The PDK used here is IHP SG13G2 with a modified .lib file: the timing, capacitance and power values were changed, while the .lef, .gds and wire RC files are unchanged. All results below are for the modified .lib, and differ from what the original PDK gives.

### src/rtl/mc_control_fsm.sv
// ---------------------------------------------------------------------------
// mc_control_fsm
//
// Multicycle control sequencer for the MIPS core. A Moore state machine walks
// each instruction one state per clock and drives the datapath mux selects
// and write enables. A retired-instruction counter is kept for bring-up.
//
// Ports:
//   clk_i            system clock, rising edge
//   reset_i          synchronous active-high reset
//   op_i6            opcode from the instruction register
//   funct_i6         funct field from the instruction register
//   zero_i           ALU zero flag (only used by BRANCH)
//   iord_o           memory address select (0 PC, 1 ALUOut)
//   mem_write_o      data memory write enable
//   ir_write_o       instruction register load enable
//   pc_en_o          PC load enable
//   reg_write_o      register file write enable
//   reg_dst_o        write register select (0 rt, 1 rd)
//   mem_to_reg_o     writeback select (0 ALUOut, 1 data register)
//   alu_src_a_o      ALU A select (0 PC, 1 register A)
//   alu_src_b_o2     ALU B select (00 B, 01 4, 10 imm, 11 imm<<2)
//   alu_ctrl_o3      ALU operation
//   pc_src_o2        next-PC select (00 ALU, 01 ALUOut, 10 jump)
//   retire_o         high in the final state of a recognised instruction
//   state_o4         current state, debug only
//   instr_count_o32  retired instruction count (wraps)
// ---------------------------------------------------------------------------
module mc_control_fsm (
    input  logic        clk_i,
    input  logic        reset_i,
    input  logic [5:0]  op_i6,
    input  logic [5:0]  funct_i6,
    input  logic        zero_i,
    output logic        iord_o,
    output logic        mem_write_o,
    output logic        ir_write_o,
    output logic        pc_en_o,
    output logic        reg_write_o,
    output logic        reg_dst_o,
    output logic        mem_to_reg_o,
    output logic        alu_src_a_o,
    output logic [1:0]  alu_src_b_o2,
    output logic [2:0]  alu_ctrl_o3,
    output logic [1:0]  pc_src_o2,
    output logic        retire_o,
    output logic [3:0]  state_o4,
    output logic [31:0] instr_count_o32
);

    typedef enum logic [3:0] {
        S_FETCH  = 4'd0,
        S_DECODE = 4'd1,
        S_MEMADR = 4'd2,
        S_MEMRD  = 4'd3,
        S_MEMWB  = 4'd4,
        S_MEMWR  = 4'd5,
        S_EXEC   = 4'd6,
        S_ALUWB  = 4'd7,
        S_BRANCH = 4'd8,
        S_ADDIEX = 4'd9,
        S_ADDIWB = 4'd10,
        S_JUMP   = 4'd11
    } state_t;

    localparam logic [5:0] OP_RTYPE = 6'b000000;
    localparam logic [5:0] OP_LW    = 6'b100011;
    localparam logic [5:0] OP_SW    = 6'b101011;
    localparam logic [5:0] OP_BEQ   = 6'b000100;
    localparam logic [5:0] OP_ADDI  = 6'b001000;
    localparam logic [5:0] OP_J     = 6'b000010;

    localparam logic [2:0] ALU_ADD = 3'b010;
    localparam logic [2:0] ALU_SUB = 3'b110;
    localparam logic [2:0] ALU_AND = 3'b000;
    localparam logic [2:0] ALU_OR  = 3'b001;
    localparam logic [2:0] ALU_SLT = 3'b111;

    // Unknown funct codes fall back to add so the datapath stays benign.
    function automatic logic [2:0] alu_from_funct(input logic [5:0] funct);
        logic [2:0] ctrl;
        case (funct)
            6'b100000: ctrl = ALU_ADD;
            6'b100010: ctrl = ALU_SUB;
            6'b100100: ctrl = ALU_AND;
            6'b100101: ctrl = ALU_OR;
            6'b101010: ctrl = ALU_SLT;
            default:   ctrl = ALU_ADD;
        endcase
        return ctrl;
    endfunction

    state_t      r_state;
    state_t      w_next_state;
    state_t      w_dec_state;
    logic [31:0] r_count;

    logic        w_iord;
    logic        w_mem_write;
    logic        w_ir_write;
    logic        w_pc_en;
    logic        w_reg_write;
    logic        w_reg_dst;
    logic        w_mem_to_reg;
    logic        w_alu_src_a;
    logic [1:0]  w_alu_src_b;
    logic [2:0]  w_alu_ctrl;
    logic [1:0]  w_pc_src;
    logic        w_retire;

    // State register; reset abandons any instruction in flight.
    always_ff @(posedge clk_i) begin
        if (reset_i) begin
            r_state <= S_FETCH;
        end else begin
            r_state <= w_next_state;
        end
    end

    // Retired-instruction counter, wraps naturally at 32 bits.
    always_ff @(posedge clk_i) begin
        if (reset_i) begin
            r_count <= 32'd0;
        end else if (w_retire) begin
            r_count <= r_count + 32'd1;
        end else begin
            r_count <= r_count;
        end
    end

    // Next-state logic; illegal codes recover to FETCH.
    always_comb begin
        w_next_state = S_FETCH;
        case (r_state)
            S_FETCH:  w_next_state = S_DECODE;
            S_DECODE: begin
                case (op_i6)
                    OP_LW, OP_SW: w_next_state = S_MEMADR;
                    OP_RTYPE:     w_next_state = S_EXEC;
                    OP_BEQ:       w_next_state = S_BRANCH;
                    OP_ADDI:      w_next_state = S_ADDIEX;
                    OP_J:         w_next_state = S_JUMP;
                    default:      w_next_state = S_FETCH;
                endcase
            end
            S_MEMADR: begin
                if (op_i6 == OP_LW) begin
                    w_next_state = S_MEMRD;
                end else begin
                    w_next_state = S_MEMWR;
                end
            end
            S_MEMRD:  w_next_state = S_MEMWB;
            S_EXEC:   w_next_state = S_ALUWB;
            S_ADDIEX: w_next_state = S_ADDIWB;
            default:  w_next_state = S_FETCH;
        endcase
    end

    // While reset is held the outputs present FETCH, so a state register that
    // has not yet seen an edge never leaks unknown selects to the datapath.
    assign w_dec_state = reset_i ? S_FETCH : r_state;

    // Moore output decode; only BRANCH looks at an input (zero_i).
    always_comb begin
        w_iord       = 1'b0;
        w_mem_write  = 1'b0;
        w_ir_write   = 1'b0;
        w_pc_en      = 1'b0;
        w_reg_write  = 1'b0;
        w_reg_dst    = 1'b0;
        w_mem_to_reg = 1'b0;
        w_alu_src_a  = 1'b0;
        w_alu_src_b  = 2'b00;
        w_alu_ctrl   = ALU_ADD;
        w_pc_src     = 2'b00;
        w_retire     = 1'b0;
        case (w_dec_state)
            S_FETCH: begin
                w_ir_write  = 1'b1;
                w_alu_src_b = 2'b01;
                w_pc_en     = 1'b1;
            end
            S_DECODE: w_alu_src_b = 2'b11;
            S_MEMADR, S_ADDIEX: begin
                w_alu_src_a = 1'b1;
                w_alu_src_b = 2'b10;
            end
            S_MEMRD: w_iord = 1'b1;
            S_MEMWB: begin
                w_mem_to_reg = 1'b1;
                w_reg_write  = 1'b1;
                w_retire     = 1'b1;
            end
            S_MEMWR: begin
                w_iord      = 1'b1;
                w_mem_write = 1'b1;
                w_retire    = 1'b1;
            end
            S_EXEC: begin
                w_alu_src_a = 1'b1;
                w_alu_ctrl  = alu_from_funct(funct_i6);
            end
            S_ALUWB: begin
                w_reg_dst   = 1'b1;
                w_reg_write = 1'b1;
                w_retire    = 1'b1;
            end
            S_ADDIWB: begin
                w_reg_write = 1'b1;
                w_retire    = 1'b1;
            end
            S_BRANCH: begin
                w_alu_src_a = 1'b1;
                w_alu_ctrl  = ALU_SUB;
                w_pc_src    = 2'b01;
                w_pc_en     = zero_i;
                w_retire    = 1'b1;
            end
            S_JUMP: begin
                w_pc_src = 2'b10;
                w_pc_en  = 1'b1;
                w_retire = 1'b1;
            end
            default: begin
                w_retire = 1'b0;
            end
        endcase
    end

    // Write enables and retire are suppressed during reset.
    assign iord_o          = w_iord;
    assign mem_write_o     = w_mem_write & ~reset_i;
    assign ir_write_o      = w_ir_write  & ~reset_i;
    assign pc_en_o         = w_pc_en     & ~reset_i;
    assign reg_write_o     = w_reg_write & ~reset_i;
    assign reg_dst_o       = w_reg_dst;
    assign mem_to_reg_o    = w_mem_to_reg;
    assign alu_src_a_o     = w_alu_src_a;
    assign alu_src_b_o2    = w_alu_src_b;
    assign alu_ctrl_o3     = w_alu_ctrl;
    assign pc_src_o2       = w_pc_src;
    assign retire_o        = w_retire    & ~reset_i;
    assign state_o4        = r_state;
    assign instr_count_o32 = r_count;

endmodule

### config.mk
export PLATFORM = ihp-sg13g2
export DESIGN_NAME = mc_control_fsm
export DESIGN_NICKNAME = d
export VERILOG_FILES = /design/src/rtl/mc_control_fsm.sv
export SDC_FILE = /design/constraint.sdc
export NUM_CORES = 1
export LEC_CHECK = 0
export BUFFER_PORTS_ARGS = -buffer_cell sg13g2_buf_2
export CAP_MARGIN = 20
export CORE_ASPECT_RATIO = 1.5
export CORE_UTILIZATION = 50
export CTS_BUF_LIST = sg13g2_buf_2
export DETAILED_ROUTE_END_ITERATION = 7
export LIB_FILES = /design/modified/sg13g2_stdcell_typ_1p20V_25C.lib
export PLACE_DENSITY = 0.84
export SYNTH_ARGS = -nofsm -noshare
export SYNTH_HDL_FRONTEND = slang
export SYNTH_SLANG_ARGS = --single-unit
### constraint.sdc
create_clock -name clk_i -period 1.1 [get_ports clk_i]
set_input_delay 0.165 -clock clk_i [delete_from_list [all_inputs] [get_ports clk_i]]
set_output_delay 0.165 -clock clk_i [all_outputs]
set_load 0.1 [all_outputs]
### ihp-sg13g2_excerpts/config.mk
# From ihp-sg13g2/config.mk (excerpt)
# A value set with ?= is a default, which the design's own settings replace.
export DONT_USE_CELLS += \
sg13g2_lgcp_1 \
sg13g2_sighold \
sg13g2_slgcp_1 \
sg13g2_dfrbp_2
export MIN_ROUTING_LAYER    ?= Metal2
export MAX_ROUTING_LAYER    ?= Metal5
### ihp-sg13g2_excerpts/tech.lef
# From ihp-sg13g2/lef/sg13g2_tech.lef (excerpt)
LAYER Metal2
  TYPE ROUTING ;
  DIRECTION VERTICAL ;
  PITCH 0.48 ;
  WIDTH 0.20 ;
END Metal2
LAYER Metal3
  TYPE ROUTING ;
  DIRECTION HORIZONTAL ;
  PITCH 0.42 ;
  WIDTH 0.20 ;
END Metal3
LAYER Metal4
  TYPE ROUTING ;
  DIRECTION VERTICAL ;
  PITCH 0.48 ;
  WIDTH 0.20 ;
END Metal4
LAYER Metal5
  TYPE ROUTING ;
  DIRECTION HORIZONTAL ;
  PITCH 0.42 ;
  WIDTH 0.20 ;
END Metal5
# From ihp-sg13g2/lef/sg13g2_stdcell.lef (excerpt)
SITE CoreSite
  CLASS CORE ;
  SIZE 0.48 BY 3.78 ;
END CoreSite
### ihp-sg13g2_excerpts/setRC.tcl
# From ihp-sg13g2/setRC.tcl (excerpt)
# Resistance in kohm and capacitance in pF, per um of wire. Final timing uses extracted values instead.
set_layer_rc -layer Metal2 -resistance 2.53519E-03 -capacitance 1.69121E-04
set_layer_rc -layer Metal3 -resistance 1.54329E-03 -capacitance 1.82832E-04
set_layer_rc -layer Metal4 -resistance 6.31424E-04 -capacitance 1.66454E-04
set_layer_rc -layer Metal5 -resistance 6.84051E-04 -capacitance 8.57431E-05
set_wire_rc -signal -resistance 2.07259E-03 -capacitance 1.73072E-04
set_wire_rc -clock -resistance 2.48603E-03 -capacitance 1.44812E-04
### ihp-sg13g2_excerpts/modified/cells.lib
/* modified .lib (not the original values) */
/* An excerpt, not the whole library; the values are the modified ones that the flow read. It holds,
   for a selection of cell families, the type with the most total area after synthesis of the first
   run. It also covers part of the worst setup path after synthesis of the first run. Delay tables
   are given for some arcs of that path, cut to the rows and columns near its slews and loads. Of an
   arc's conditions, only those that set its delay on the path are kept. The other tables are
   samples, cut to their first index points. Other cells, attributes and tables are omitted. */
/* /design/modified/sg13g2_stdcell_typ_1p20V_25C.lib (modified) */
library (sg13g2_stdcell_typ_1p20V_25C) {
  delay_model : table_lookup;
  capacitive_load_unit (1,pf);
  leakage_power_unit : "1pW";
  time_unit : "1ns";
  voltage_unit : "1V";
  nom_voltage : 1.2;
  power_lut_template (POWER_7x7ds1) {
    variable_1 : input_transition_time;
    variable_2 : total_output_net_capacitance;
  }
  lu_table_template (TIMING_DELAY_7x7ds1) {
    variable_1 : input_net_transition;
    variable_2 : total_output_net_capacitance;
  }
  power_lut_template (passive_POWER_7x1ds1) {
    variable_1 : input_transition_time;
  }
  cell (sg13g2_a21o_1) {
    area : 12.7008;
    pin (X) {
      direction : "output";
      function : "((A1*A2)+B1)";
      max_capacitance : 0.3;
      timing () {
        related_pin : "B1";
        timing_sense : positive_unate;
        timing_type : combinational;
        when : "(A1 * !A2)";
        cell_rise (TIMING_DELAY_7x7ds1) {
          index_1 ("0.6408, 1.263, 2.5074");
          index_2 ("0.0648, 0.108");
          values ( \
            "0.275937, 0.363344", \
            "0.326192, 0.413275", \
            "0.397047, 0.484396" \
          );
        }
      }
    }
    pin (A1) {
      direction : "input";
      capacitance : 0.00241865;
      rise_capacitance : 0.00241188;
      fall_capacitance : 0.00242542;
    }
    pin (A2) {
      direction : "input";
      capacitance : 0.00249853;
      rise_capacitance : 0.00253774;
      fall_capacitance : 0.00245932;
    }
    pin (B1) {
      direction : "input";
      capacitance : 0.00234215;
      rise_capacitance : 0.0023994;
      fall_capacitance : 0.00228491;
    }
  }
  cell (sg13g2_a21oi_1) {
    area : 9.072;
    cell_leakage_power : 125.925;
    pin (Y) {
      direction : "output";
      function : "!((A1*A2)+B1)";
      max_capacitance : 0.3;
    }
    pin (A1) {
      direction : "input";
      capacitance : 0.00268239;
      rise_capacitance : 0.00265747;
      fall_capacitance : 0.00270731;
    }
    pin (A2) {
      direction : "input";
      capacitance : 0.00271405;
      rise_capacitance : 0.00275528;
      fall_capacitance : 0.00267281;
    }
    pin (B1) {
      direction : "input";
      capacitance : 0.00256168;
      rise_capacitance : 0.00262443;
      fall_capacitance : 0.00249893;
    }
  }
  cell (sg13g2_and3_1) {
    area : 12.7008;
    cell_leakage_power : 80.6641;
    pin (X) {
      direction : "output";
      function : "(A*B*C)";
      max_capacitance : 0.3;
      timing () {
        related_pin : "A";
        timing_sense : positive_unate;
        timing_type : combinational;
        cell_rise (TIMING_DELAY_7x7ds1) {
          index_1 ("0.0186, 0.0966, 0.174");
          index_2 ("0.001, 0.0234");
          values ( \
            "0.0701223, 0.129096", \
            "0.094926, 0.154298", \
            "0.112982, 0.173552" \
          );
        }
      }
    }
    pin (A) {
      direction : "input";
      capacitance : 0.00248501;
      rise_capacitance : 0.00247803;
      fall_capacitance : 0.00249197;
    }
    pin (B) {
      direction : "input";
      capacitance : 0.00246412;
      rise_capacitance : 0.0025054;
      fall_capacitance : 0.00242284;
    }
    pin (C) {
      direction : "input";
      capacitance : 0.00247203;
      rise_capacitance : 0.00252508;
      fall_capacitance : 0.00241898;
    }
  }
  cell (sg13g2_buf_1) {
    area : 7.2576;
    cell_leakage_power : 81.6346;
    pin (X) {
      direction : "output";
      function : "A";
      max_capacitance : 0.3;
      timing () {
        related_pin : "A";
        timing_sense : positive_unate;
        timing_type : combinational;
        cell_fall (TIMING_DELAY_7x7ds1) {
          index_1 ("0.174, 0.3294");
          index_2 ("0.0234, 0.039");
          values ( \
            "0.13404, 0.162788", \
            "0.159563, 0.188233" \
          );
        }
      }
    }
    pin (A) {
      direction : "input";
      capacitance : 0.00201442;
      rise_capacitance : 0.00204053;
      fall_capacitance : 0.0019883;
    }
  }
  cell (sg13g2_dfrbpq_1) {
    area : 48.9888;
    cell_leakage_power : 270.573;
    pin (Q) {
      direction : "output";
      function : "IQ";
      max_capacitance : 0.3;
      timing () {
        related_pin : "CLK";
        timing_sense : non_unate;
        timing_type : rising_edge;
        cell_fall (TIMING_DELAY_7x7ds1) {
          index_1 ("0.0186, 0.0966, 0.174");
          index_2 ("0.0648, 0.108");
          values ( \
            "0.177507, 0.233907", \
            "0.199834, 0.256145", \
            "0.2147, 0.27101" \
          );
        }
      }
    }
    pin (CLK) {
      direction : "input";
      capacitance : 0.00229883;
      rise_capacitance : 0.00246456;
      fall_capacitance : 0.00210549;
      internal_power () {
        rise_power (passive_POWER_7x1ds1) {
          index_1 ("0.0186, 0.0966, 0.174");
          values ( \
            "0.00894791, 0.00863501, 0.00865639" \
          );
        }
      }
    }
    pin (D) {
      direction : "input";
      capacitance : 0.00117828;
      rise_capacitance : 0.00116991;
      fall_capacitance : 0.00118667;
    }
    pin (RESET_B) {
      direction : "input";
      capacitance : 0.00422193;
      rise_capacitance : 0.00423017;
      fall_capacitance : 0.00421506;
    }
    ff (IQ,IQN) {
      clear : "RESET_B'";
      clocked_on : "CLK";
      next_state : "D";
    }
  }
  cell (sg13g2_inv_1) {
    area : 5.4432;
    cell_leakage_power : 59.853;
    pin (Y) {
      direction : "output";
      function : "!(A)";
      max_capacitance : 0.3;
      timing () {
        related_pin : "A";
        timing_sense : negative_unate;
        timing_type : combinational;
        cell_rise (TIMING_DELAY_7x7ds1) {
          index_1 ("0.0186, 0.0966");
          index_2 ("0.001, 0.0234");
          values ( \
            "0.0185082, 0.0764072", \
            "0.0358501, 0.114641" \
          );
        }
      }
    }
    pin (A) {
      direction : "input";
      capacitance : 0.0030395;
      rise_capacitance : 0.00309435;
      fall_capacitance : 0.00298465;
    }
  }
  cell (sg13g2_mux2_1) {
    area : 18.144;
    cell_leakage_power : 135.486;
    pin (X) {
      direction : "output";
      function : "(!S*A0)+(S*A1)";
      max_capacitance : 0.3;
      timing () {
        related_pin : "A0";
        timing_sense : positive_unate;
        timing_type : combinational;
        cell_rise (TIMING_DELAY_7x7ds1) {
          index_1 ("0.0186, 0.0966, 0.174");
          index_2 ("0.001, 0.0234, 0.039");
          values ( \
            "0.0458799, 0.0868911, 0.112669", \
            "0.0665036, 0.107708, 0.133542", \
            "0.0805379, 0.122261, 0.148178" \
          );
        }
      }
    }
    pin (A0) {
      direction : "input";
      capacitance : 0.00322544;
      rise_capacitance : 0.00327469;
      fall_capacitance : 0.00317617;
    }
    pin (A1) {
      direction : "input";
      capacitance : 0.00334615;
      rise_capacitance : 0.0033952;
      fall_capacitance : 0.00329709;
    }
    pin (S) {
      direction : "input";
      capacitance : 0.00585836;
      rise_capacitance : 0.00591204;
      fall_capacitance : 0.00580467;
    }
  }
  cell (sg13g2_nand2_1) {
    area : 7.2576;
    cell_leakage_power : 48.7474;
    pin (Y) {
      direction : "output";
      function : "!(A*B)";
      max_capacitance : 0.3;
      timing () {
        related_pin : "B";
        timing_sense : negative_unate;
        timing_type : combinational;
        cell_fall (TIMING_DELAY_7x7ds1) {
          index_1 ("0.0186, 0.0966, 0.174");
          index_2 ("0.001, 0.0234");
          values ( \
            "0.0273475, 0.0999765", \
            "0.0465616, 0.128747", \
            "0.0576975, 0.15316" \
          );
        }
      }
    }
    pin (A) {
      direction : "input";
      capacitance : 0.00265506;
      rise_capacitance : 0.00269343;
      fall_capacitance : 0.00261668;
    }
    pin (B) {
      direction : "input";
      capacitance : 0.00273987;
      rise_capacitance : 0.00284835;
      fall_capacitance : 0.00263138;
    }
  }
  cell (sg13g2_nor2_1) {
    area : 7.2576;
    cell_leakage_power : 80.4358;
    pin (Y) {
      direction : "output";
      function : "!(A+B)";
      max_capacitance : 0.3;
      internal_power () {
        related_pin : "B";
        rise_power (POWER_7x7ds1) {
          index_1 ("0.0186, 0.0966, 0.174");
          index_2 ("0.001, 0.0234, 0.039");
          values ( \
            "0.00234026, 0.00277798, 0.00278061", \
            "0.00225287, 0.00251261, 0.00254983", \
            "0.00241431, 0.00248944, 0.00250939" \
          );
        }
      }
    }
    pin (A) {
      direction : "input";
      capacitance : 0.00307109;
      rise_capacitance : 0.0030423;
      fall_capacitance : 0.00309987;
    }
    pin (B) {
      direction : "input";
      capacitance : 0.00294825;
      rise_capacitance : 0.0030227;
      fall_capacitance : 0.00287379;
    }
  }
  cell (sg13g2_nor4_1) {
    area : 10.8864;
    pin (Y) {
      direction : "output";
      function : "!(A+B+C+D)";
      max_capacitance : 0.3;
      timing () {
        related_pin : "D";
        timing_sense : negative_unate;
        timing_type : combinational;
        cell_rise (TIMING_DELAY_7x7ds1) {
          index_1 ("0.0186, 0.0966");
          index_2 ("0.039, 0.0648, 0.108");
          values ( \
            "0.39831, 0.628612, 1.01383", \
            "0.418323, 0.649347, 1.03495" \
          );
        }
      }
    }
    pin (A) {
      direction : "input";
      capacitance : 0.00301662;
      rise_capacitance : 0.00298192;
      fall_capacitance : 0.0030513;
    }
    pin (B) {
      direction : "input";
      capacitance : 0.00303303;
      rise_capacitance : 0.00302381;
      fall_capacitance : 0.00304224;
    }
    pin (C) {
      direction : "input";
      capacitance : 0.00300205;
      rise_capacitance : 0.00301603;
      fall_capacitance : 0.00298806;
    }
    pin (D) {
      direction : "input";
      capacitance : 0.00286092;
      rise_capacitance : 0.0029537;
      fall_capacitance : 0.00276814;
    }
  }
  cell (sg13g2_o21ai_1) {
    area : 9.072;
    cell_leakage_power : 73.4512;
    pin (Y) {
      direction : "output";
      function : "!((A1+A2)*B1)";
      max_capacitance : 0.3;
      timing () {
        related_pin : "A1";
        timing_sense : negative_unate;
        timing_type : combinational;
        cell_rise (TIMING_DELAY_7x7ds1) {
          index_1 ("0.0186, 0.0966, 0.174");
          index_2 ("0.001, 0.0234, 0.039");
          values ( \
            "0.0461206, 0.154303, 0.228379", \
            "0.0657903, 0.176662, 0.250934", \
            "0.07858, 0.195798, 0.270341" \
          );
        }
      }
    }
    pin (A1) {
      direction : "input";
      capacitance : 0.00407958;
      rise_capacitance : 0.00419166;
      fall_capacitance : 0.00396749;
    }
    pin (A2) {
      direction : "input";
      capacitance : 0.00404213;
      rise_capacitance : 0.00426832;
      fall_capacitance : 0.00381593;
    }
    pin (B1) {
      direction : "input";
      capacitance : 0.00388365;
      rise_capacitance : 0.00399254;
      fall_capacitance : 0.00377476;
    }
  }
  cell (sg13g2_or3_1) {
    area : 12.7008;
    cell_leakage_power : 92.6615;
    pin (X) {
      direction : "output";
      function : "(A+B+C)";
      max_capacitance : 0.3;
      timing () {
        related_pin : "A";
        timing_sense : positive_unate;
        timing_type : combinational;
        cell_rise (TIMING_DELAY_7x7ds1) {
          index_1 ("0.0186, 0.0966, 0.174");
          index_2 ("0.001, 0.0234");
          values ( \
            "0.0477717, 0.0978258", \
            "0.0780271, 0.128373", \
            "0.0985969, 0.149751" \
          );
        }
      }
    }
    pin (A) {
      direction : "input";
      capacitance : 0.00256829;
      rise_capacitance : 0.00257876;
      fall_capacitance : 0.00255782;
    }
    pin (B) {
      direction : "input";
      capacitance : 0.00250235;
      rise_capacitance : 0.00253874;
      fall_capacitance : 0.00246597;
    }
    pin (C) {
      direction : "input";
      capacitance : 0.00237905;
      rise_capacitance : 0.0024744;
      fall_capacitance : 0.00228371;
    }
  }
  cell (sg13g2_tiehi) {
    area : 7.2576;
    cell_leakage_power : 44.1302;
    pin (L_HI) {
      direction : "output";
      function : "1";
    }
  }
  cell (sg13g2_xnor2_1) {
    area : 14.5152;
    cell_leakage_power : 130.494;
    pin (Y) {
      direction : "output";
      function : "!(A^B)";
      max_capacitance : 0.3;
      timing () {
        related_pin : "A";
        timing_sense : non_unate;
        timing_type : combinational;
        cell_rise (TIMING_DELAY_7x7ds1) {
          index_1 ("0.0186, 0.0966");
          index_2 ("0.001, 0.0234, 0.039");
          values ( \
            "0.0402531, 0.137947, 0.204497", \
            "0.060634, 0.161751, 0.22857" \
          );
        }
      }
      internal_power () {
        related_pin : "B";
        rise_power (POWER_7x7ds1) {
          index_1 ("0.0186, 0.0966, 0.174");
          index_2 ("0.001, 0.0234");
          values ( \
            "0.00906831, 0.00903062", \
            "0.00868392, 0.00886364", \
            "0.00869028, 0.00887953" \
          );
        }
      }
    }
    pin (A) {
      direction : "input";
      capacitance : 0.00652128;
      rise_capacitance : 0.00655978;
      fall_capacitance : 0.00648278;
    }
    pin (B) {
      direction : "input";
      capacitance : 0.00590244;
      rise_capacitance : 0.00592715;
      fall_capacitance : 0.00587773;
    }
  }
}
# results with the modified .lib
# Word-level counts from Yosys, hierarchy flattened
# Cells that the tools add are included.
[word_totals]
register_bits = 36
in_bits = 15
out_inout_bits = 52
wordCells = 61
[op_classes]
n_addsub = 1
n_eq_ne = 25
muxes = 17
bitwise_logic = 6
n_reduce_logical = 10
[ops]
columns = ["operator", "n"]
rows = [
  ["$eq A6 B6 Y1 const B", 6],
  ["$add A32 B1 Y32 const B", 1],
  ["$pmux W4 S6", 1],
  ["$eq A4 B3 Y1 const B", 5],
  ["$eq A4 B4 Y1 const B", 5],
  ["$pmux W4 S5", 1],
  ["$eq A4 B2 Y1 const B", 4],
  ["$pmux W3 S4", 1],
  ["$eq A4 B1 Y1 const B", 2],
  ["$logic_not A4 Y1", 2],
  ["$mux W1", 8],
  ["$reduce_or A2 Y1", 4],
  ["$eq A6 B2 Y1 const B", 1],
  ["$eq A6 B3 Y1 const B", 1],
  ["$eq A6 B4 Y1 const B", 1],
  ["$logic_not A6 Y1", 1],
  ["$pmux W2 S3", 1],
  ["$pmux W3 S2", 1],
  ["$reduce_or A6 Y1", 1],
  ["$and A1 B1 Y1", 5],
  ["$mux W4", 1],
  ["$pmux W2 S2", 1],
  ["$reduce_or A4 Y1", 1],
  ["$mux W3", 1],
  ["3 further kinds", 3],
]

# Logic depth before layout (Yosys ltp)
# Gate-level depths: netlist of the first run.
[logic_depth]
depth_word = 5
mapped_depth = 9

# Worst setup path after synthesis of the first run
# OpenSTA, ideal clock, no wires.
[synth_path]
path_kind = "flip-flop to output port"
from = "reg r_state[2], in the netlist state_o4[2]"
to = "out alu_ctrl_o3[2]"
arrival_ps = 1887
setup_slack_ps = -952
stages_incl_launch_ff = 6
cell_sequence = "dfrbpq_1 > buf_1 > inv_1 > nand2_1 > nor4_1 > a21o_1"
[synth_between]
elab_chain_cells = 3
elab_cells_between_ends = 4
classes_between = "eq/ne: 2; mux: 2"
[synth_lines]
columns = ["element", "line_no", "source"]
rows = [
  ["start: declaration", "93", "state_t r_state;"],
  ["start signal: assignment", "116", "r_state <= w_next_state;"],
  ["$mux W4 *", "162", "assign w_dec_state = reset_i ? S_FETCH : r_state;"],
  ["$eq A4 B4 Y1 or $eq A4 B3 Y1 (tied branches)", "178", "case (w_dec_state)"],
  ["$pmux W3 S2 *", "178", ""],
  ["end: declaration", "44", "output logic [2:0] alu_ctrl_o3,"],
]
# Mark *: on every way between the ends. The rest lies on a longest branch, timed or not.

# Final worst setup path of the first run
[layout_path]
from = "reg r_state[1], in the netlist state_o4[1]"
to = "out reg_dst_o"
[layout_between]
elab_chain_cells = 3
[layout_lines]
columns = ["element", "line_no", "source"]
rows = [
  ["$mux W4", "162", ""],
  ["$eq A4 B3 Y1", "178", ""],
  ["$mux W1", "178", ""],
  ["end: declaration", "40", "output logic reg_dst_o,"],
]
# No other way between the ends.

# Cells and area after synthesis of the first run, for the excerpt's cell types
[synth_cells_by_type]
columns = ["cell", "n", "area_um2"]
rows = [
  ["dfrbpq_1", 36, 1763.6],
  ["xnor2_1", 20, 290.3],
  ["nor2_1", 31, 225.0],
  ["nor4_1", 16, 174.2],
  ["a21oi_1", 18, 163.3],
  ["o21ai_1", 16, 145.2],
  ["or3_1", 10, 127.0],
  ["nand2_1", 17, 123.4],
  ["buf_1", 13, 94.3],
  ["and3_1", 6, 76.2],
  ["inv_1", 14, 76.2],
  ["a21o_1", 3, 38.1],
  ["mux2_1", 2, 36.3],
  ["tiehi", 1, 7.3],
  ["other types (17)", 72, 783.7],
  ["total", 275, 4124.0],
]

# Cell delays on the worst setup path before layout of the first run
# OpenSTA, ideal clock, no wires.
[synth_launch]
path_kind = "flip-flop to output port"
launch_clk_at_ns = 0.0000
[synth_arcs]
columns = ["cell", "arc", "edges", "in_slew_ns", "fanout", "load_cap_pF", "cell_delay_ns", "out_arrival_ns"]
rows = [
  ["dfrbpq_1", "CLK -> Q", "rise -> fall", 0.0000, 2, 0.1020, 0.2208, 0.2208],
  ["buf_1", "A -> X", "fall -> fall", 0.1848, 10, 0.0320, 0.1516, 0.3723],
  ["inv_1", "A -> Y", "fall -> rise", 0.0877, 5, 0.0166, 0.0870, 0.4593],
  ["nand2_1", "B -> Y", "rise -> fall", 0.0758, 2, 0.0058, 0.0586, 0.5179],
  ["nor4_1", "D -> Y", "fall -> rise", 0.0410, 2, 0.1024, 0.9700, 1.4879],
  ["a21o_1", "B1 -> X", "rise -> rise", 1.3005, 1, 0.1000, 0.3993, 1.8872],
]
[synth_capture]
arrival_ns = 1.8872
required_time_ns = 0.9350
setup_slack_ns = -0.9522

# results with the modified .lib
==> impl_metrics.tcl, run 1 <==
set metrics [dict create \
    place_hpwl_um 6770 \
    outcome "finished clean" \
    crit_family "buffers and inverters" \
    numCtsBuffers 9 \
    ir_drop_mv 3.98 \
    crit_path_top_delay_cell "buf_4" \
    skew_ns 0.0149 \
    grt_pass1_vias 2160 \
    finalNetCount 409 \
    grt_max_degree 9 \
    ioPinCount 67 \
    grt_overflow 0 \
    endpoint_kind "output pin" \
    via_per_inst 5.39 \
    cts_max_path_buffers 2 \
    taps 0 \
    diodes 0 \
    crit_path_max_incr_delay_ns 0.15 \
    ant_nets 0 \
    track_usage_pct 7.59 \
    synth_area_um2 4120 \
    cts_root_buf "buf_2" \
    drt-total-wl_um 8460 \
    setup-violations-final 0 \
    cts_max_level 3 \
    cp_max_fo 7 \
    insertion_delay_ns 0.19 \
    post-place-ws_ns 0.0841 \
    drv_fanout 0 \
    worstSetupStartpointType "register" \
    gp_congestion 0.563 \
    area_delta_synth_final_pct 30.1 \
    layout_commonest_cell "buf_2" \
    core_region_area_um2 8050 \
    row_count 29 \
    worst-setup-path-type "reg2out" \
    ys_ff_latch 36 \
    worstPathArrival_ns 0.83 \
    rsz0062_at_grt "false" \
    drtIter0Drc 172 \
    synthTopCellsByArea "dfrbpq_1 43%, xnor2_1 7.0%, nor2_1 5.5%, nor4_1 4.2%, a21oi_1 4.0%" \
    layout-drive-gt1-share_pct 26.3 \
    power_mw 2.05 \
    hold_viol 0 \
    fill_cells 414 \
    die_area_um2 16000 \
    finalCriticalPeriod_ns 0.999 \
    drt-wirelength-per-cell_um 21.2 \
    synth_cells 275 \
    postLayoutCellArea_um2 5370 \
    final_cells 399 \
    required_ns 0.94 \
    start_util_pct 51.2 \
    synth_seq_area_share_pct 42.8 \
    maxSlewHeadroom_pct 92.5 \
    avgSynthCellArea_um2 15.0 \
    dp_cells 382 \
    yosysTopAreaCell "dfrbpq_1" \
    worstPathCellList "buf_1 -> buf_2 -> nand2_1 -> nor3_2 -> buf_4" \
    finalWorstSetupSlack_ns 0.101 \
    cts_tree "done" \
    cap_violations 0 \
    tightest_slew_ns 0.187 \
    crit_buf_inv 3 \
    antenna_found_initial 0 \
    yosys_warnings 1 \
    ys.flop_type "dfrbpq_1" \
    fmax_ghz 1.00 \
    slew_violations 0 \
    drt_pre_antenna_iters 4 \
    grt_pass1_wl_um 13600 \
    placed_area_um2 5160 \
    cts_sinks 36 \
    die_width_um 109 \
    power_density_nw_per_um2 382 \
    min_period_over_period_pct 90.9 \
    portBuffers 66 \
    path_clk_slew_ns 0.04 \
    synth_top_area_share_pct 42.8 \
    mostFrequentLayoutCells "73 x buf_2, 36 x tiehi, 31 x dfrbpq_1" \
    leakage_nw 144 \
    die_h_um 146 \
    vias 2151 \
    drcViolationCount 0 \
    synth.distinct_cells 31 \
    hp-class "in2reg" \
]
==> path summary, 6_finish.rpt <==
check / start / end / slack (ns) / cells past startpoint
worst max-delay path: state_o4[1] / reg_dst_o / 0.10 / 5
worst min-delay path: op_i6[4] / state_o4[3] / 0.17 / 4
worst max register to register: state_o4[0] / instr_count_o32[20] / 0.18 / 8
worst min register to register: instr_count_o32[4] / instr_count_o32[4] / 0.18 / 1
==> final cells by class <==
class	instances	area, um2	area share [%]
inverters	14	76.2	1.42
multi-input cells	204	2170	40.5
clock buffers	16	145	2.70
tie cells	36	261	4.87
flip-flops and latches	36	1770	33.0
repair buffers	93	940	17.5
==> kinds of logic after synthesis <==
| group | after synthesis | share of synthesized area [%] |
|---|---|---|
| XOR/XNOR | 22 | 7.74 |
| buffers and inverters | 34 | 6.64 |
| multiplexers | 2 | 0.880 |
| flip-flops | 36 | 42.8 |
| AND/OR/NAND/NOR | 139 | 32.2 |
| AO/OA/AOI/OAI | 41 | 9.54 |
| other | 1 | 0.176 |
==> where the power goes <==
part	total (mW)	switching (mW)	internal, mW
Sequential	1.44	0.00421	1.43
Combinational	0.161	0.123	0.0386
Clock	0.453	0.275	0.178
Total	2.05	0.402	1.65
==> stage by stage <==
| step | TNS (ns) | util (%) | hold WS, ns |
|---|---|---|---|
| after global routing | 0 | 66.7 | 0.144 |
| after global placement | 0 | 64.1 | 0.174 |
| after CTS | 0 | 66.1 | 0.147 |
| after floorplan | -0.483 | - | 0.268 |
| after detailed placement | 0 | 64.1 | 0.177 |
| final | 0 | 66.7 | 0.168 |
==> layer usage <==
| metal | share of wire (%) | global-route usage (%) | routed length (um) |
|---|---|---|---|
| Metal3 | 37 | 9.47 | 3130 |
| Metal2 | 59 | 22.6 | 4970 |
| Metal5 | 0.37 | 0 | 31 |
| Metal4 | 3.9 | 0.151 | 329 |
==> repair_timing <==
item,CTS,global route
endpoints found under the setup margin,1,4
gates resized for setup,1,8
pin swaps,0,1
hold buffers,0,0
setup buffers,0,1
==> synth_stat cells (all sizes together) (5+ instances only) <==
cell type / instances
or3: 10
nor3: 16
nand2b: 7
and3: 6
a21oi: 19
inv: 14
buf: 20
nor2: 31
nand2: 17
dfrbpq: 36
nor2b: 5
nand4: 8
nand3: 9
nor4: 17
o21ai: 16
xnor2: 20
==> flip-flops by register name, summed over array words and instances (netlist names) <==
signal and flops:
instr_count_o32 32, state_o4 4
==> worst reg2reg max path, delay by kind of cell (launching register included) <==
family	cells	stage delay [ns]
DFF	1	0.13
buffers and inverters	3	0.26
xor gates and xnor gates	1	0.09
AOI/OAI and AO/OA	1	0.08
and+or+nand+nor	3	0.30
No activity file was read; power rests on OpenSTA's default activity.
==> inputs of run 2 (changes only) <==
Settings changed: SETUP_SLACK_MARGIN from default to 0.2.
# results with the modified .lib
==> impl_metrics.tcl, run 2 (same netlist as run 1, synthesis figures left out) <==
set metrics [dict create \
    outcome "finished clean" \
    required_ns 1.22 \
    worstPathCellList "nand2b_1 -> buf_2 -> buf_8 -> nand2b_2 -> buf_1 -> buf_1 -> buf_1 -> buf_1 -> buf_1 -> buf_1 -> buf_1 -> nand2b_1 -> a21oi_1" \
    finalNetCount 438 \
    diodes 0 \
    grt_pass1_vias 2206 \
    drt-metal2-wl_um 5930 \
    die_area_um2 16000 \
    internal_power_mw 1.66 \
    reg2regPathDepth 13 \
    cts_sinks 36 \
    core_region_area_um2 8050 \
    grt_overflow 0 \
    ioPinCount 67 \
    share_comb_of_total_power_pct 9.1 \
    grt_max_degree 9 \
    finalWorstSetupSlack_ns 0.133 \
    leakage_nw 123 \
    worst-setup-path-type "reg2reg" \
    cts_hold_buf 0 \
    dr_wl_metal3_um 3460 \
    p_switching_uw 415 \
    cts_max_level 3 \
    layout-drive-gt1-share_pct 39.8 \
    crit_path_top_delay_cell "dfrbpq_2" \
    placed_area_um2 5350 \
    crit_buf_inv 9 \
    insertion_delay_ns 0.19 \
    start_util_pct 51.2 \
    utilization_pct 77.0 \
    place_hpwl_um 7060 \
    hold_depth 4 \
    tightest_slew_ns 0.193 \
    p_sw_share_pct 20.0 \
    setup-violations-final 0 \
    grt_pass1_wl_um 14400 \
    worstPathArrival_ns 1.08 \
    crit_top_cell "buf_1" \
    drtIter0Drc 169 \
    fin_tns_setup_ns 0 \
    min_period_over_period_pct 87.9 \
    slew_violations 0 \
    power_frac_seq_pct 69.5 \
    timing.rr.end "state_o4[1]" \
    ant_nets 0 \
    vias 2471 \
    drv_fanout 0 \
    power_density_nw_per_um2 334 \
    hp-start "op_i6[0]" \
    fmax_ghz 1.03 \
    cp_max_fo 4 \
    drt-total-wl_um 10300 \
    drcViolationCount 0 \
    drt-wirelength-per-cell_um 24.0 \
    taps 0 \
    antenna_found_initial 0 \
    postLayoutCellArea_um2 6200 \
    rsz0062_at_grt "true" \
    cap_violations 0 \
    ff2ff_setup_slack_ns 0.13 \
    cts_tree "done" \
    crit_family "buffers and inverters" \
    post-place-ws_ns 0.121 \
    finalCriticalPeriod_ns 0.967 \
    track_usage_pct 8.09 \
    endpoint_kind "register" \
    layout_commonest_cell "buf_2" \
    maxSlewHeadroom_pct 92.3 \
    metal4_length_um 823 \
    hold_viol 0 \
    path_clk_slew_ns 0.05 \
    top_layer "Metal5" \
    portBuffers 66 \
    worstReg2RegStart "state_o4[0]" \
    area_delta_synth_final_pct 50.2 \
    cts_max_path_buffers 2 \
    hp-class "in2reg" \
    die_width_um 109 \
    skew_ns 0.00884 \
    drt_pre_antenna_iters 4 \
    p_clk_share_pct 21.4 \
    min_to "state_o4[0]" \
    gp_congestion 0.520 \
    die_h_um 146 \
    crit_path_max_incr_delay_ns 0.12 \
    via_per_inst 5.79 \
    mostFrequentLayoutCells "71 x buf_2, 37 x buf_1, 36 x tiehi" \
    largest_reg_flops 32 \
    row_count 29 \
    numCtsBuffers 9 \
    ir_drop_mv 2.70 \
    cts_root_buf "buf_2" \
    worstSetupStartpointType "register" \
]
## run 2: cell count changes in the layout (fill, tap and decap cells not counted), sizes merged
cell  previous run  this run
buf            109       137
## run 2: how the worst max path moves through the flow
stage,from,endpoint,slack (ns),cells past startpoint
detailed placement,reset_i,instr_count_o32[22],0.12,7
finish,state_o4[0],state_o4[1],0.13,13
global placement,reset_i,instr_count_o32[21],0.16,7
CTS,state_o4[0],alu_ctrl_o3[1],0.13,6
floorplan,state_o4[2],alu_ctrl_o3[2],-0.20,5
global route,state_o4[0],alu_ctrl_o3[1],0.06,6
## run 2: cell type report
class                   count  area, um2
clock buffers              15        136
fillers                   321       1850
inverters                  14       90.7
multi-input cells         204       2370
flip-flops and latches     36       1810
tie cells                  36        261
repair buffers            122       1530
## run 2: layer usage
layer | track usage, % | up-vias
Metal3 | 9.40 | 123
Metal4 | 0.212 | 2
Metal2 | 25.0 | 1099
Metal5 | 0 | -
Metal1 | - | 1247
## run 2: stage by stage
stage | hold slack [ns] | std cells | power [mW]
after global placement | 0.165 | 384 | 1.61
final | 0.165 | 427 | 2.07
after floorplan | 0.265 | 310 | 1.58
after CTS | 0.144 | 419 | 2.07
after global routing | 0.130 | 427 | 2.15
after detailed placement | 0.171 | 384 | 1.62
## run 2: tightest hold or removal path, stage by stage
cell,delay (ns)
buf_2,0.06
nor3_1,0.04
nand3b_1,0.03
a21oi_1,0.04
## run 2: power groups by stage
stage	sequential (mW)	clock [mW]	combinational, mW
after global placement	1.46	0	0.155
after floorplan	1.47	0	0.105
after detailed placement	1.46	0	0.158
final	1.44	0.443	0.189
after global routing	1.44	0.512	0.204
after CTS	1.44	0.462	0.169
## run 2: what timing repair did
action | in CTS | in global routing
endpoints found under the setup margin | 32 | 38
hold endpoints to repair | 0 | 0
resized for setup | 32 | 39
setup buffers | 20 | 8
pin swaps | 7 | 27
